**config.mk**
```make
export PLATFORM = asap7
export DESIGN_NAME = uart_tx_fifo
export DESIGN_NICKNAME = d
export VERILOG_FILES = /design/src/rtl/uart_pkg.sv /design/src/rtl/uart_sync_fifo.sv /design/src/rtl/uart_tx_fifo.sv
export SDC_FILE = /design/constraint.sdc
export NUM_CORES = 1
export LEC_CHECK = 0
export BUFFER_PORTS_ARGS = -buffer_cell BUFx2_ASAP7_75t_R
export CAP_MARGIN = 0
export CORE_MARGIN = 3
export CORE_UTILIZATION = 55
export CORNER = TC
export DETAILED_ROUTE_END_ITERATION = 6
export GPL_TIMING_DRIVEN = 1
export PLACE_DENSITY = 0.84
export SLEW_MARGIN = 10
export SYNTH_ARGS = -nofsm -noshare
export SYNTH_HDL_FRONTEND = slang
export SYNTH_SLANG_ARGS = --single-unit
```
**constraint.sdc**
```tcl
# times in ps, capacitances in fF
create_clock -name clk -period 360 [get_ports clk]
set_input_delay 72 -clock clk [delete_from_list [all_inputs] [get_ports clk]]
set_output_delay 72 -clock clk [all_outputs]
set_load 5 [all_outputs]
```
**src/rtl/uart_pkg.sv**
```systemverilog
// Shared definitions for the UART transmit path: FSM states, frame limits and
// the fill-level width helper.
package uart_pkg;

    typedef enum logic [2:0] {
        IDLE,
        START,
        DATA,
        PARITY,
        STOP
    } uart_state_e;

    localparam int UART_MIN_DATA_BITS = 5;

    // A FIFO of N entries must represent levels 0..N inclusive.
    function automatic int uart_lvl_w(input int depth);
        return $clog2(depth + 1);
    endfunction

endpackage

```
**src/rtl/uart_sync_fifo.sv**
```systemverilog
// Generic single-clock FIFO with registered level/full/empty flags; the read
// port shows the head entry combinationally from the storage array.
module uart_sync_fifo #(
    parameter int WIDTH = 9,
    parameter int DEPTH = 8,
    parameter int LVL_W = $clog2(DEPTH + 1)
) (
    input  logic             clk,
    input  logic             rst,
    input  logic             push,
    input  logic [WIDTH-1:0] push_data,
    input  logic             pop,
    output logic [WIDTH-1:0] pop_data,
    output logic [LVL_W-1:0] level,
    output logic             full,
    output logic             empty
);
    localparam int PTR_W = (DEPTH > 1) ? $clog2(DEPTH) : 1;

    logic [WIDTH-1:0] mem_q [DEPTH];
    logic [PTR_W-1:0] wr_ptr_q, wr_ptr_d;
    logic [PTR_W-1:0] rd_ptr_q, rd_ptr_d;
    logic [LVL_W-1:0] level_q, level_d;
    logic             full_q, full_d;
    logic             empty_q, empty_d;
    logic             do_push, do_pop;

    always_comb begin
        do_push  = push && !full_q;
        do_pop   = pop && !empty_q;
        wr_ptr_d = wr_ptr_q;
        rd_ptr_d = rd_ptr_q;
        level_d  = level_q;
        // Power-of-two depth lets the pointers wrap by plain overflow.
        if (do_push) wr_ptr_d = wr_ptr_q + PTR_W'(1);
        if (do_pop)  rd_ptr_d = rd_ptr_q + PTR_W'(1);
        case ({do_push, do_pop})
            2'b10:   level_d = level_q + LVL_W'(1);
            2'b01:   level_d = level_q - LVL_W'(1);
            default: level_d = level_q;
        endcase
        full_d  = (level_d == LVL_W'(DEPTH));
        empty_d = (level_d == '0);
    end

    always_ff @(posedge clk) begin
        if (rst) begin
            wr_ptr_q <= '0;
            rd_ptr_q <= '0;
            level_q  <= '0;
            full_q   <= 1'b0;
            empty_q  <= 1'b1;
        end else begin
            wr_ptr_q <= wr_ptr_d;
            rd_ptr_q <= rd_ptr_d;
            level_q  <= level_d;
            full_q   <= full_d;
            empty_q  <= empty_d;
        end
    end

    always_ff @(posedge clk) begin
        if (do_push) mem_q[wr_ptr_q] <= push_data;
    end

    assign pop_data = mem_q[rd_ptr_q];
    assign level    = level_q;
    assign full     = full_q;
    assign empty    = empty_q;

endmodule

```
**src/rtl/uart_tx_fifo.sv**
```systemverilog
// UART transmitter fed by an internal TX FIFO: each popped word is framed with
// start, data, optional parity and stop bits and shifted out on ms_utx.
module uart_tx_fifo
    import uart_pkg::*;
#(
    parameter int DATA_W     = 9,
    parameter int FIFO_DEPTH = 8,
    parameter int DIV_W      = 9,
    parameter int LVL_W      = uart_lvl_w(FIFO_DEPTH)
) (
    input  logic              clk,
    input  logic              rst,
    input  logic              cfg_enable,
    input  logic [DIV_W-1:0]  cfg_clk_div,
    input  logic [3:0]        cfg_data_bits,
    input  logic              cfg_has_parity,
    input  logic              cfg_odd_parity,
    input  logic              cfg_extend_stop,
    input  logic              cfg_lsb_first,
    input  logic              wr_valid,
    input  logic [DATA_W-1:0] wr_data,
    output logic              wr_ready,
    output logic [LVL_W-1:0]  fifo_level,
    output logic              uart_tx_busy,
    output logic              uart_tx_empty_it,
    output logic              ms_utx
);
    localparam logic [3:0] MAX_BITS = 4'(DATA_W);
    localparam logic [3:0] MIN_BITS = 4'(UART_MIN_DATA_BITS);

    function automatic logic [3:0] clamp_bits(input logic [3:0] req);
        if (req < MIN_BITS) return MIN_BITS;
        if (req > MAX_BITS) return MAX_BITS;
        return req;
    endfunction

    function automatic logic [DATA_W-1:0] bits_mask(input logic [3:0] n);
        logic [DATA_W-1:0] m;
        m = '0;
        for (int i = 0; i < DATA_W; i++) begin
            if (i < int'(n)) m[i] = 1'b1;
        end
        return m;
    endfunction

    uart_state_e       state_q, state_d;
    logic [DIV_W-1:0]  div_q, div_d;
    logic [DIV_W-1:0]  div_lim_q, div_lim_d;
    logic [3:0]        cnt_q, cnt_d;
    logic [3:0]        nbits_q, nbits_d;
    logic [DATA_W-1:0] data_q, data_d;
    logic              par_en_q, par_en_d;
    logic              odd_q, odd_d;
    logic              two_stop_q, two_stop_d;
    logic              lsb_q, lsb_d;
    logic              empty_it_q, empty_it_d;

    logic              push, pop, fifo_full, fifo_empty;
    logic              bit_done, last_data, last_stop;
    logic [DATA_W-1:0] fifo_rd_data;
    logic [3:0]        bit_idx;

    uart_sync_fifo #(
        .WIDTH(DATA_W),
        .DEPTH(FIFO_DEPTH),
        .LVL_W(LVL_W)
    ) u_fifo (
        .clk       (clk),
        .rst       (rst),
        .push      (push),
        .push_data (wr_data),
        .pop       (pop),
        .pop_data  (fifo_rd_data),
        .level     (fifo_level),
        .full      (fifo_full),
        .empty     (fifo_empty)
    );

    assign wr_ready  = !fifo_full;
    assign push      = wr_valid && wr_ready;
    assign pop       = (state_q == IDLE) && cfg_enable && !fifo_empty;
    assign bit_done  = (div_q == div_lim_q);
    assign last_data = bit_done && (cnt_q == nbits_q - 4'd1);
    assign last_stop = bit_done && (cnt_q == {3'b000, two_stop_q});
    // cnt_q counts transmitted data bits; MSB-first mirrors it around nbits-1.
    assign bit_idx   = lsb_q ? cnt_q : (nbits_q - 4'd1 - cnt_q);

    always_ff @(posedge clk) begin
        if (rst) state_q <= IDLE;
        else     state_q <= state_d;
    end

    always_comb begin
        state_d = state_q;
        unique case (state_q)
            IDLE:    if (pop)       state_d = START;
            START:   if (bit_done)  state_d = DATA;
            DATA:    if (last_data) state_d = par_en_q ? PARITY : STOP;
            PARITY:  if (bit_done)  state_d = STOP;
            STOP:    if (last_stop) state_d = IDLE;
            default:                state_d = IDLE;
        endcase
    end

    always_comb begin
        ms_utx = 1'b1;
        unique case (state_q)
            START:   ms_utx = 1'b0;
            DATA:    ms_utx = data_q[bit_idx];
            PARITY:  ms_utx = (^data_q) ^ odd_q;
            default: ms_utx = 1'b1;
        endcase
    end

    always_comb begin
        data_d     = data_q;
        nbits_d    = nbits_q;
        div_lim_d  = div_lim_q;
        par_en_d   = par_en_q;
        odd_d      = odd_q;
        two_stop_d = two_stop_q;
        lsb_d      = lsb_q;
        // Frame settings are frozen at pop so mid-frame cfg edits wait a frame.
        if (pop) begin
            nbits_d    = clamp_bits(cfg_data_bits);
            data_d     = fifo_rd_data & bits_mask(nbits_d);
            div_lim_d  = cfg_clk_div;
            par_en_d   = cfg_has_parity;
            odd_d      = cfg_odd_parity;
            two_stop_d = cfg_extend_stop;
            lsb_d      = cfg_lsb_first;
        end

        if ((state_d != state_q) || (state_q == IDLE)) begin
            div_d = '0;
            cnt_d = '0;
        end else if (bit_done) begin
            div_d = '0;
            cnt_d = cnt_q + 4'd1;
        end else begin
            div_d = div_q + DIV_W'(1);
            cnt_d = cnt_q;
        end

        empty_it_d = (state_q == STOP) && last_stop && (fifo_level == '0) && !push;
    end

    always_ff @(posedge clk) begin
        if (rst) begin
            div_q      <= '0;
            cnt_q      <= '0;
            empty_it_q <= 1'b0;
        end else begin
            div_q      <= div_d;
            cnt_q      <= cnt_d;
            empty_it_q <= empty_it_d;
        end
    end

    always_ff @(posedge clk) begin
        data_q     <= data_d;
        nbits_q    <= nbits_d;
        div_lim_q  <= div_lim_d;
        par_en_q   <= par_en_d;
        odd_q      <= odd_d;
        two_stop_q <= two_stop_d;
        lsb_q      <= lsb_d;
    end

    assign uart_tx_busy     = (state_q != IDLE);
    assign uart_tx_empty_it = empty_it_q;

endmodule

```
==> results of run 1 <==
what timing repair did:
action                                  in CTS  in global routing
pin swaps                                    0                  5
cloned                                       0                  1
setup buffers                                0                  1
gates resized for setup                      3                  6
endpoints found under the setup margin       1                  6
synth_stat cells, drive strengths merged (4+ instances only):
cell type	n
OR3	22
NOR2	73
XOR2	10
NAND2	51
BUF	48
OR4	4
OAI21	14
AND4	9
OA21	28
AND5	16
AO21	103
AND2	36
INV	60
AOI21	4
DFFHQN	130
AND3	23
OR2	9
OA211	31
XNOR2	29
layer usage:
layer | GRT usage | vias up
M6 | 0 | 0
M7 | 0 | -
M2 | 0.132 | 3436
M1 | - | 2497
M5 | 0.0193 | 0
M3 | 0.116 | 348
M4 | 0.0178 | 47
logic make-up after synthesis:
kind of cell	count (synthesis)
AO/OA/AOI/OAI	189
XOR/XNOR	39
adder cells (fa/ha/maj)	3
buffers and inverters	108
flip-flops	130
AND/OR/NAND/NOR	246
path summary, 6_finish.rpt:
check / to / startpoint / slack, ps
max: ms_utx / nbits_q[0] / -157
max reg2reg: div_q[8] / nbits_q[1] / 4
min reg2reg: u_fifo.mem_q[3][8] / u_fifo.mem_q[3][8] / 66
min: div_lim_q[8] / cfg_clk_div[8] / 9
flip-flops by register name (all words and copies together), names as in the netlist, named ones only:
signal and flops:
cnt_q 4, state_q 3, u_fifo.level 4, u_fifo.wr_ptr_q 3
data_q 9, odd_q 1, div_q 9, two_stop_q 1
lsb_q 1, u_fifo.rd_ptr_q 3, par_en_q 1, div_lim_q 9
u_fifo.full 1, u_fifo.empty 1, u_fifo.mem_q 72, nbits_q 4
uart_tx_empty_it 1
report_power, final:
part | total (W) | internal, W | switching [W]
logic | 0.000683 | 0.000396 | 0.000287
registers | 0.000731 | 0.000644 | 0.0000871
clock network | 0.000432 | 0.000261 | 0.000171
total | 0.00185 | 0.00130 | 0.000545
cell type report:
class,instances,area share
Clock buffer,24,0.0430
Clock inverter,7,0.00515
Inverter,60,0.0250
Multi-Input combinational cell,477,0.474
Sequential cell,130,0.362
Tap cell,94,0.0262
Timing Repair Buffer,79,0.0648
critical path, stage by stage (launching register included):
cell	delay (ps)
DFFHQNx1	54
BUFx3	25
XOR2x2	29
FAx1	30
FAx1	29
XOR2x2	41
XNOR2x2	34
AND2x2	19
XNOR2x2	30
NOR2x1	11
AO221x2	37
BUFx6f	21
metrics by stage:
step | worst slack [ps] | std cells | hold slack (ps) | total power, W | utilization
floorplan | -50.7 | 715 | 56.5 | 0.00132 | -
global placement | -62.9 | 838 | 62.1 | 0.00140 | 0.600
detailed placement | -72.1 | 838 | 64.7 | 0.00141 | 0.600
CTS | -158 | 869 | 7.00 | 0.00184 | 0.631
global route | -172 | 871 | 4.69 | 0.00190 | 0.635
finish | -157 | 871 | 8.73 | 0.00185 | 0.635
==> results.sh, run 1 <==
export IMPL_die_w_um=19.1
export IMPL_finalWorstSetupSlack_ps=-157
export IMPL_finalCritPeriodShare=1.44
export IMPL_viasPerCell=7.27
export IMPL_cts_root_buf="BUFx4"
export IMPL_drtAntennaViolNets=0
export IMPL_synth_area_per_cell_um2=0.132
export IMPL_ys_seq_area_frac=0.403
export IMPL_worstPathRequired_ps=288
export IMPL_grt_pass1_vias=5789
export IMPL_dp_hpwl_um=1250
export IMPL_period_needed_ps=517
export IMPL_yosysTopAreaCellShare=0.403
export IMPL_drc=0
export IMPL_grt_usage=0.0589
export IMPL_setup_violations=1
export IMPL_final_common_cell="DFFHQNx1"
export IMPL_gr_total_overflow=0
export IMPL_fillers=725
export IMPL_grt_pass1_wl_um=2810
export IMPL_worstHoldPathCells=2
export IMPL_synthAdderAreaFrac=0.00651
export IMPL_yosysUniqueCellTypes=38
export IMPL_hold_violations=0
export IMPL_setup_tns_ps=-157
export IMPL_regArea_um2=37.9
export IMPL_synth_compound_area_share=0.200
export IMPL_peakVddDrop_v=0.00562
export IMPL_routed_top_layer="M5"
export IMPL_async_reset_ff_frac=0
export IMPL_initialDrtViolationCount=151
export IMPL_die_area_um2=364
export IMPL_synth_seq_cells=130
export IMPL_htreeDepth=4
export IMPL_wl_m4_um=187
export IMPL_finish_instance_area_um2=105
export IMPL_syn_to_final_growth_pct=11.4
export IMPL_tightest_slew_ps=141
export IMPL_violations="setup timing"
export IMPL_clock_latency_ps=84
export IMPL_maxSlewViolCount=0
export IMPL_coreArea_um2=165
export IMPL_yosys_area_top_type="DFFHQNx1"
export IMPL_fp_row_count=47
export IMPL_hold_path_class="in2reg"
export IMPL_cts_tree="done"
export IMPL_cts_sinks=130
export IMPL_cap_viol_max_count=0
export IMPL_drt_m2_wl_um=670
export IMPL_die_height_um=19.1
export IMPL_p_leak_nw=94.6
export IMPL_end_kind="output port"
export IMPL_crit_type="reg2out"
export IMPL_synth_xor_area_frac=0.0666
export IMPL_port_buffer_count=37
export IMPL_cts_buffers=17
export IMPL_status="finished with violations"
export IMPL_placed_area_um2=99.1
export IMPL_start_kind="flip-flop"
export IMPL_syn_instance_count=715
export IMPL_cts_hold_buf=0
export IMPL_rsz0062_at_grt="true"
export IMPL_finalNetCount=798
export IMPL_synthTopCellsByArea="DFFHQNx1 (40%), AO21x1 (9.5%), NOR2x1 (6.8%)"
export IMPL_layout_drive_gt1_share=0.353
export IMPL_wl_m3_um=862
export IMPL_wl_per_cell_um=2.04
export IMPL_dr_pass1_iters=4
export IMPL_final_cell_mix="DFFHQNx1 (129), AO21x1 (102), NOR2x1 (73), INVx1 (60), NAND2x1 (50)"
export IMPL_place_congestion=0.565
export IMPL_multiInputGateArea_um2=49.7
export IMPL_power_density_nw_per_um2=17600
export IMPL_grt_max_degree=37
export IMPL_pin_count=38
export IMPL_initial_utilization=0.570
export IMPL_yosysWarnings=1
export IMPL_path_clk_slew_ps=15
export IMPL_skew_ps=6.18
export IMPL_max_freq_ghz=1.93
export IMPL_diodes=0
export IMPL_synth_simple_area_share=0.251
export IMPL_vias=6328
export IMPL_synth_area_um2=94.1
export IMPL_path_max_fanout=2
export IMPL_wl_um=1780
export IMPL_synth_ff_type="DFFHQNx1"
export IMPL_arrival_ps=445
export IMPL_relSlewSlack=0.561
export IMPL_synth_comb_area_leader="simple AND/OR/NAND/NOR gates"
export IMPL_synth_nets=748
export IMPL_clk_path_buf_depth=2
export IMPL_r2r_cells=10
No activity file was read; power rests on OpenSTA's default activity.
==> inputs of run 2 (changes only) <==
--- a/config.mk
+++ b/config.mk
@@ -10,6 +10,7 @@
 export CORE_MARGIN = 3
 export CORE_UTILIZATION = 55
 export CORNER = TC
+export CTS_BUF_LIST = BUFx4_ASAP7_75t_R BUFx8_ASAP7_75t_R
 export DETAILED_ROUTE_END_ITERATION = 6
 export GPL_TIMING_DRIVEN = 1
 export PLACE_DENSITY = 0.84
==> results.sh, run 2 (synthesized netlist as in run 1, its figures left out) <==
export IMPL_finalCritPeriodShare=1.42
export IMPL_fillers=738
export IMPL_p_clk_frac=0.205
export IMPL_die_w_um=19.1
export IMPL_coreArea_um2=165
export IMPL_fp_row_count=47
export IMPL_r2r_cells=10
export IMPL_p_seq_frac=0.412
export IMPL_crit_path_end="ms_utx"
export IMPL_grt_max_degree=37
export IMPL_cap_viol_max_count=0
export IMPL_vias=6247
export IMPL_finalWorstSetupSlack_ps=-151
export IMPL_rsz0062_at_grt="true"
export IMPL_power_density_nw_per_um2=17100
export IMPL_hold_path_class="in2reg"
export IMPL_clk_path_buf_depth=2
export IMPL_dp_cells=838
export IMPL_end_kind="output port"
export IMPL_diodes=0
export IMPL_period_needed_ps=511
export IMPL_p_switching_w=0.000535
export IMPL_initial_utilization=0.570
export IMPL_cts_tree="done"
export IMPL_worstPathRequired_ps=288
export IMPL_path_max_fanout=2
export IMPL_grt_pass1_vias=5789
export IMPL_multiInputGateArea_um2=49.3
export IMPL_drc=0
export IMPL_regToRegSetupSlack_ps=6
export IMPL_status="finished with violations"
export IMPL_placed_area_um2=99.1
export IMPL_path_clk_slew_ps=16
export IMPL_hold_violations=0
export IMPL_finalNetCount=798
export IMPL_regArea_um2=37.9
export IMPL_wl_um=1750
export IMPL_setup_violations=1
export IMPL_htreeDepth=4
export IMPL_grt_pass1_wl_um=2780
export IMPL_max_freq_ghz=1.96
export IMPL_clock_latency_ps=79
export IMPL_arrival_ps=439
export IMPL_intPower_w=0.00124
export IMPL_final_cell_mix="DFFHQNx1 (129), AO21x1 (102), NOR2x1 (73), INVx1 (60), NAND2x1 (50)"
export IMPL_sw_frac_of_total=0.301
export IMPL_syn_to_final_growth_pct=10.2
export IMPL_wl_per_cell_um=2.00
export IMPL_layout_drive_gt1_share=0.350
export IMPL_maxSlewViolCount=0
export IMPL_viasPerCell=7.17
export IMPL_skew_ps=5.42
export IMPL_drtAntennaViolNets=0
export IMPL_utilization=0.628
export IMPL_r2r_end="div_q[8]"
export IMPL_die_area_um2=364
export IMPL_die_height_um=19.1
export IMPL_finish_instance_area_um2=104
export IMPL_initialDrtViolationCount=157
export IMPL_grt_usage=0.0582
export IMPL_final_common_cell="DFFHQNx1"
export IMPL_cts_sinks=130
export IMPL_dp_hpwl_um=1250
export IMPL_largest_reg_flops=72
export IMPL_dr_pass1_iters=4
export IMPL_p_leak_nw=92.7
export IMPL_p_total_w=0.00177
export IMPL_peakVddDrop_v=0.00527
export IMPL_start_kind="flip-flop"
export IMPL_relSlewSlack=0.556
export IMPL_pin_count=38
export IMPL_tightest_slew_ps=142
export IMPL_p_comb_frac=0.383
export IMPL_crit_start="nbits_q[0]"
export IMPL_port_buffer_count=37
export IMPL_cts_root_buf="BUFx4"
export IMPL_violations="setup timing"
export IMPL_reg2reg_from="nbits_q[1]"
export IMPL_cts_buffers=17
export IMPL_crit_type="reg2out"
export IMPL_top_register="u_fifo.mem_q"
export IMPL_finalNonFillerCells=871
export IMPL_place_congestion=0.565
export IMPL_gr_total_overflow=0
run 2: cell count changes in the layout (fill, tap and decap cells not counted), sizes merged:
cell	delta
BUF	-2
INV	+2
run 2: stage by stage:
step / setup slack (ps) / setup TNS [ps] / hold slack, ps
finish: -151 / -151 / 14.1
floorplan: -50.7 / -86.4 / 56.5
global route: -166 / -169 / 9.41
global placement: -62.9 / -62.9 / 62.1
CTS: -154 / -154 / 11.2
detailed placement: -72.1 / -72.1 / 64.7
run 2: how the worst min path moves through the flow:
stage	startpoint	to	slack (ps)	depth (start not counted)
4_1_cts	cfg_extend_stop	two_stop_q	11	2
5_1_grt	cfg_clk_div[8]	div_lim_q[8]	9	2
3_3_place_gp	u_fifo.level[2]	uart_tx_empty_it	62	1
3_5_place_dp	u_fifo.level[2]	uart_tx_empty_it	65	1
2_1_floorplan	data_q[1]	data_q[1]	57	1
6_report	cfg_clk_div[8]	div_lim_q[8]	14	2
run 2: layout make-up:
class	instances	area share
clock buffer	22	0.0350
timing repair buffer	79	0.0650
sequential	130	0.366
tap	94	0.0264
clock inverter	9	0.00661
multi-input combinational	477	0.476
inverter	60	0.0253
run 2: timing repair:
item | 4_1_cts | 5_1_grt
setup buffers | 0 | 1
endpoints found under the hold margin | 0 | 0
gates resized for setup | 3 | 3
hold buffers | 0 | 0
gates cloned | 0 | 1
setup endpoints to repair | 1 | 5
pin swaps | 0 | 4
run 2: worst max-delay path, stage by stage, from the launching register on:
cell and delay [ps]:
DFFHQNx1 54, BUFx3 25, XOR2x2 29, FAx1 30
FAx1 29, XOR2x2 41, XNOR2x2 34, AND2x2 19
XNOR2x2 30, NOR2x1 11, AO221x2 36, BUFx6f 21
run 2: metal layers:
metal	up-vias	wire length [um]	GRT usage
M1	2496	-	-
M2	3362	659	0.130
M3	343	843	0.114
M4	46	188	0.0184
M5	0	54	0.0193
M6	0	0	0
M7	-	0	0
run 2: power by group through the flow:
stage | logic [W] | registers, W | clock network (W)
floorplan | 0.000584 | 0.000741 | 0
global placement | 0.000659 | 0.000742 | 0
detailed placement | 0.000669 | 0.000744 | 0
CTS | 0.000674 | 0.000730 | 0.000368
global route | 0.000712 | 0.000737 | 0.000380
finish | 0.000680 | 0.000730 | 0.000364
==> inputs of run 3 (changes only) <==
--- a/config.mk
+++ b/config.mk
@@ -17,4 +17,6 @@
 export SLEW_MARGIN = 10
 export SYNTH_ARGS = -nofsm -noshare
 export SYNTH_HDL_FRONTEND = slang
+export SYNTH_HIERARCHICAL = 1
+export SYNTH_MINIMUM_KEEP_SIZE = 0
 export SYNTH_SLANG_ARGS = --single-unit
==> results.sh, run 3 <==
export IMPL_dp_hpwl_um=1240
export IMPL_die_w_um=19.1
export IMPL_tightest_slew_ps=118
export IMPL_drc=0
export IMPL_status="finished with violations"
export IMPL_finalNetCount=809
export IMPL_synth_area_um2=94.6
export IMPL_wl_um=1760
export IMPL_synthTopCellsByCount="DFFHQNx1 (130), AO21x1 (77), NAND2x1 (75)"
export IMPL_cts_sinks=130
export IMPL_place_congestion=0.572
export IMPL_max_freq_ghz=1.83
export IMPL_p_total_w=0.00158
export IMPL_path_clk_slew_ps=17
export IMPL_viasPerCell=7.02
export IMPL_grt_usage=0.0585
export IMPL_maxSlewViolCount=0
export IMPL_synth_most_common_cell="DFFHQNx1"
export IMPL_syn_instance_count=721
export IMPL_cts_buffers=17
export IMPL_p_switching_w=0.000480
export IMPL_finalCritPeriodShare=1.52
export IMPL_largest_reg_flops=72
export IMPL_setup_violations=1
export IMPL_grt_use_m3=0.119
export IMPL_regToRegSetupSlack_ps=9
export IMPL_path_max_fanout=3
export IMPL_start_kind="flip-flop"
export IMPL_worstPathRequired_ps=288
export IMPL_coreArea_um2=166
export IMPL_initial_utilization=0.571
export IMPL_vias=6196
export IMPL_crit_type="reg2out"
export IMPL_power_density_nw_per_um2=15200
export IMPL_violations="setup timing"
export IMPL_hold_violations=0
export IMPL_synth_nets=754
export IMPL_final_common_cell="DFFHQNx1"
export IMPL_relSlewSlack=0.632
export IMPL_die_height_um=19.1
export IMPL_pin_count=38
export IMPL_finish_instance_area_um2=104
export IMPL_grt_pass1_vias=5863
export IMPL_period_needed_ps=547
export IMPL_synth_seq_cells=130
export IMPL_dr_pass1_iters=4
export IMPL_die_area_um2=365
export IMPL_cts_root_buf="BUFx4"
export IMPL_end_kind="output port"
export IMPL_drt_m2_wl_um=669
export IMPL_utilization=0.630
export IMPL_wl_m4_um=150
export IMPL_yosysWarnings=33
export IMPL_synthTopCellsByArea="DFFHQNx1 (40%), AO21x1 (7.1%), NAND2x1 (6.9%)"
export IMPL_grt_busiest_layer="M2"
export IMPL_skew_ps=5.02
export IMPL_sw_frac_of_total=0.303
export IMPL_cap_viol_max_count=0
export IMPL_grt_pass1_wl_um=2800
export IMPL_drtAntennaViolNets=0
export IMPL_cts_hold_buf=0
export IMPL_p_comb_frac=0.338
export IMPL_rsz0062_at_grt="true"
export IMPL_top_register="u_fifo/mem_q"
export IMPL_layout_drive_gt1_share=0.374
export IMPL_async_reset_ff_frac=0
export IMPL_worstHoldPathCells=2
export IMPL_use_m2=0.124
export IMPL_yosysUniqueCellTypes=40
export IMPL_htreeDepth=4
export IMPL_p_clk_frac=0.233
export IMPL_synth_ff_type="DFFHQNx1"
export IMPL_cts_tree="done"
export IMPL_r2r_cells=12
export IMPL_peakVddDrop_v=0.00432
export IMPL_placed_area_um2=99.3
export IMPL_finalWorstSetupSlack_ps=-187
export IMPL_port_buffer_count=37
export IMPL_clock_latency_ps=78
export IMPL_syn_to_final_growth_pct=10.4
export IMPL_ys_seq_area_frac=0.401
export IMPL_arrival_ps=475
export IMPL_grt_use_m4=0.0214
export IMPL_yosysTopAreaCellShare=0.401
export IMPL_clk_path_buf_depth=2
export IMPL_wl_m3_um=878
export IMPL_fp_row_count=47
export IMPL_wl_per_cell_um=1.99
export IMPL_final_cell_mix="DFFHQNx1 (130), AO21x1 (77), NAND2x1 (74), INVx1 (63), NOR2x1 (63)"
export IMPL_gr_total_overflow=0
export IMPL_yosys_area_top_type="DFFHQNx1"
export IMPL_hold_path_class="in2reg"
export IMPL_initialDrtViolationCount=134
export IMPL_intPower_w=0.00110
export IMPL_p_leak_nw=96.0
export IMPL_synth_area_per_cell_um2=0.131
export IMPL_grt_max_degree=46
export IMPL_diodes=0
export IMPL_p_seq_frac=0.428
[run 3: cell types whose count changed in the layout (fill, tap and decap cells not counted), sizes merged, moves of 4 or more]
cell / delta
BUF: -6
NAND2: +26
AND5: -13
NOR2: -10
OR3: -4
AND3: +5
INV: +10
AO21: -24
OR4: +4
OA21: +26
OR2: +6
AND2: -12
[run 3: stage by stage]
step | std cells | setup slack, ps | hold WS, ps | TNS, ps
after floorplan | 721 | -82.5 | 56.5 | -199
after CTS | 882 | -189 | 12.4 | -189
final | 883 | -187 | 13.9 | -187
after global placement | 848 | -104 | 59.1 | -104
after global routing | 883 | -201 | 7.31 | -201
after detailed placement | 848 | -117 | 60.2 | -117
[run 3: routing by layer]
layer / up-vias / share of wire
M1: 2500 / -
M2: 3335 / 0.38
M3: 307 / 0.50
M4: 54 / 0.085
M5: 0 / 0.034
M6: 0 / 0
M7: - / 0
[run 3: cells by family after synthesis]
kind of cell             Yosys count  share of synthesized area
buffers and inverters            108                     0.0766
flip-flops                       130                      0.401
AND/OR/NAND/NOR                  250                      0.246
XOR/XNOR                          38                     0.0644
AO/OA/AOI/OAI                    192                      0.206
adder cells (fa/ha/maj)            3                    0.00647
[run 3: power by group through the flow]
stage | Combinational (W) | Clock (W) | Sequential (W)
after CTS | 0.000527 | 0.000372 | 0.000679
after floorplan | 0.000456 | 0 | 0.000687
final | 0.000536 | 0.000369 | 0.000678
after global routing | 0.000558 | 0.000388 | 0.000684
after global placement | 0.000507 | 0 | 0.000692
after detailed placement | 0.000519 | 0 | 0.000694
[run 3: repair_timing]
| action | 4_1_cts | 5_1_grt |
|---|---|---|
| endpoints found under the setup margin | 1 | 2 |
| cloned | 0 | 0 |
| pin swaps | 5 | 4 |
| resized for setup | 3 | 2 |
| setup buffers | 2 | 1 |
[run 3: layout make-up]
class | count | area, um2
clock buffer | 18 | 3.08
timing repair buffer | 77 | 6.44
multi-input combinational | 483 | 49.6
sequential | 130 | 37.9
clock inverter | 14 | 1.71
fill | 796 | 61.3
inverter | 67 | 3.00
tap | 94 | 2.74
[run 3: worst max-delay path, stage by stage (launching register included)]
cell      delay [ps]
DFFHQNx1          57
BUFx3             28
BUFx6f            18
AND2x4            18
XOR2x2            31
FAx1              26
XNOR2x2           41
XNOR2x2           30
AND2x4            19
XNOR2x2           35
OR4x1             37
AO32x2            36
BUFx6f            21
[run 3: path summary, 6_finish.rpt]
check	start	end
max	nbits_q[0]	ms_utx
min	cfg_clk_div[5]	div_lim_q[5]
max reg2reg	state_q[0]	u_fifo/empty
min reg2reg	u_fifo/level[1]	u_fifo/level[1]
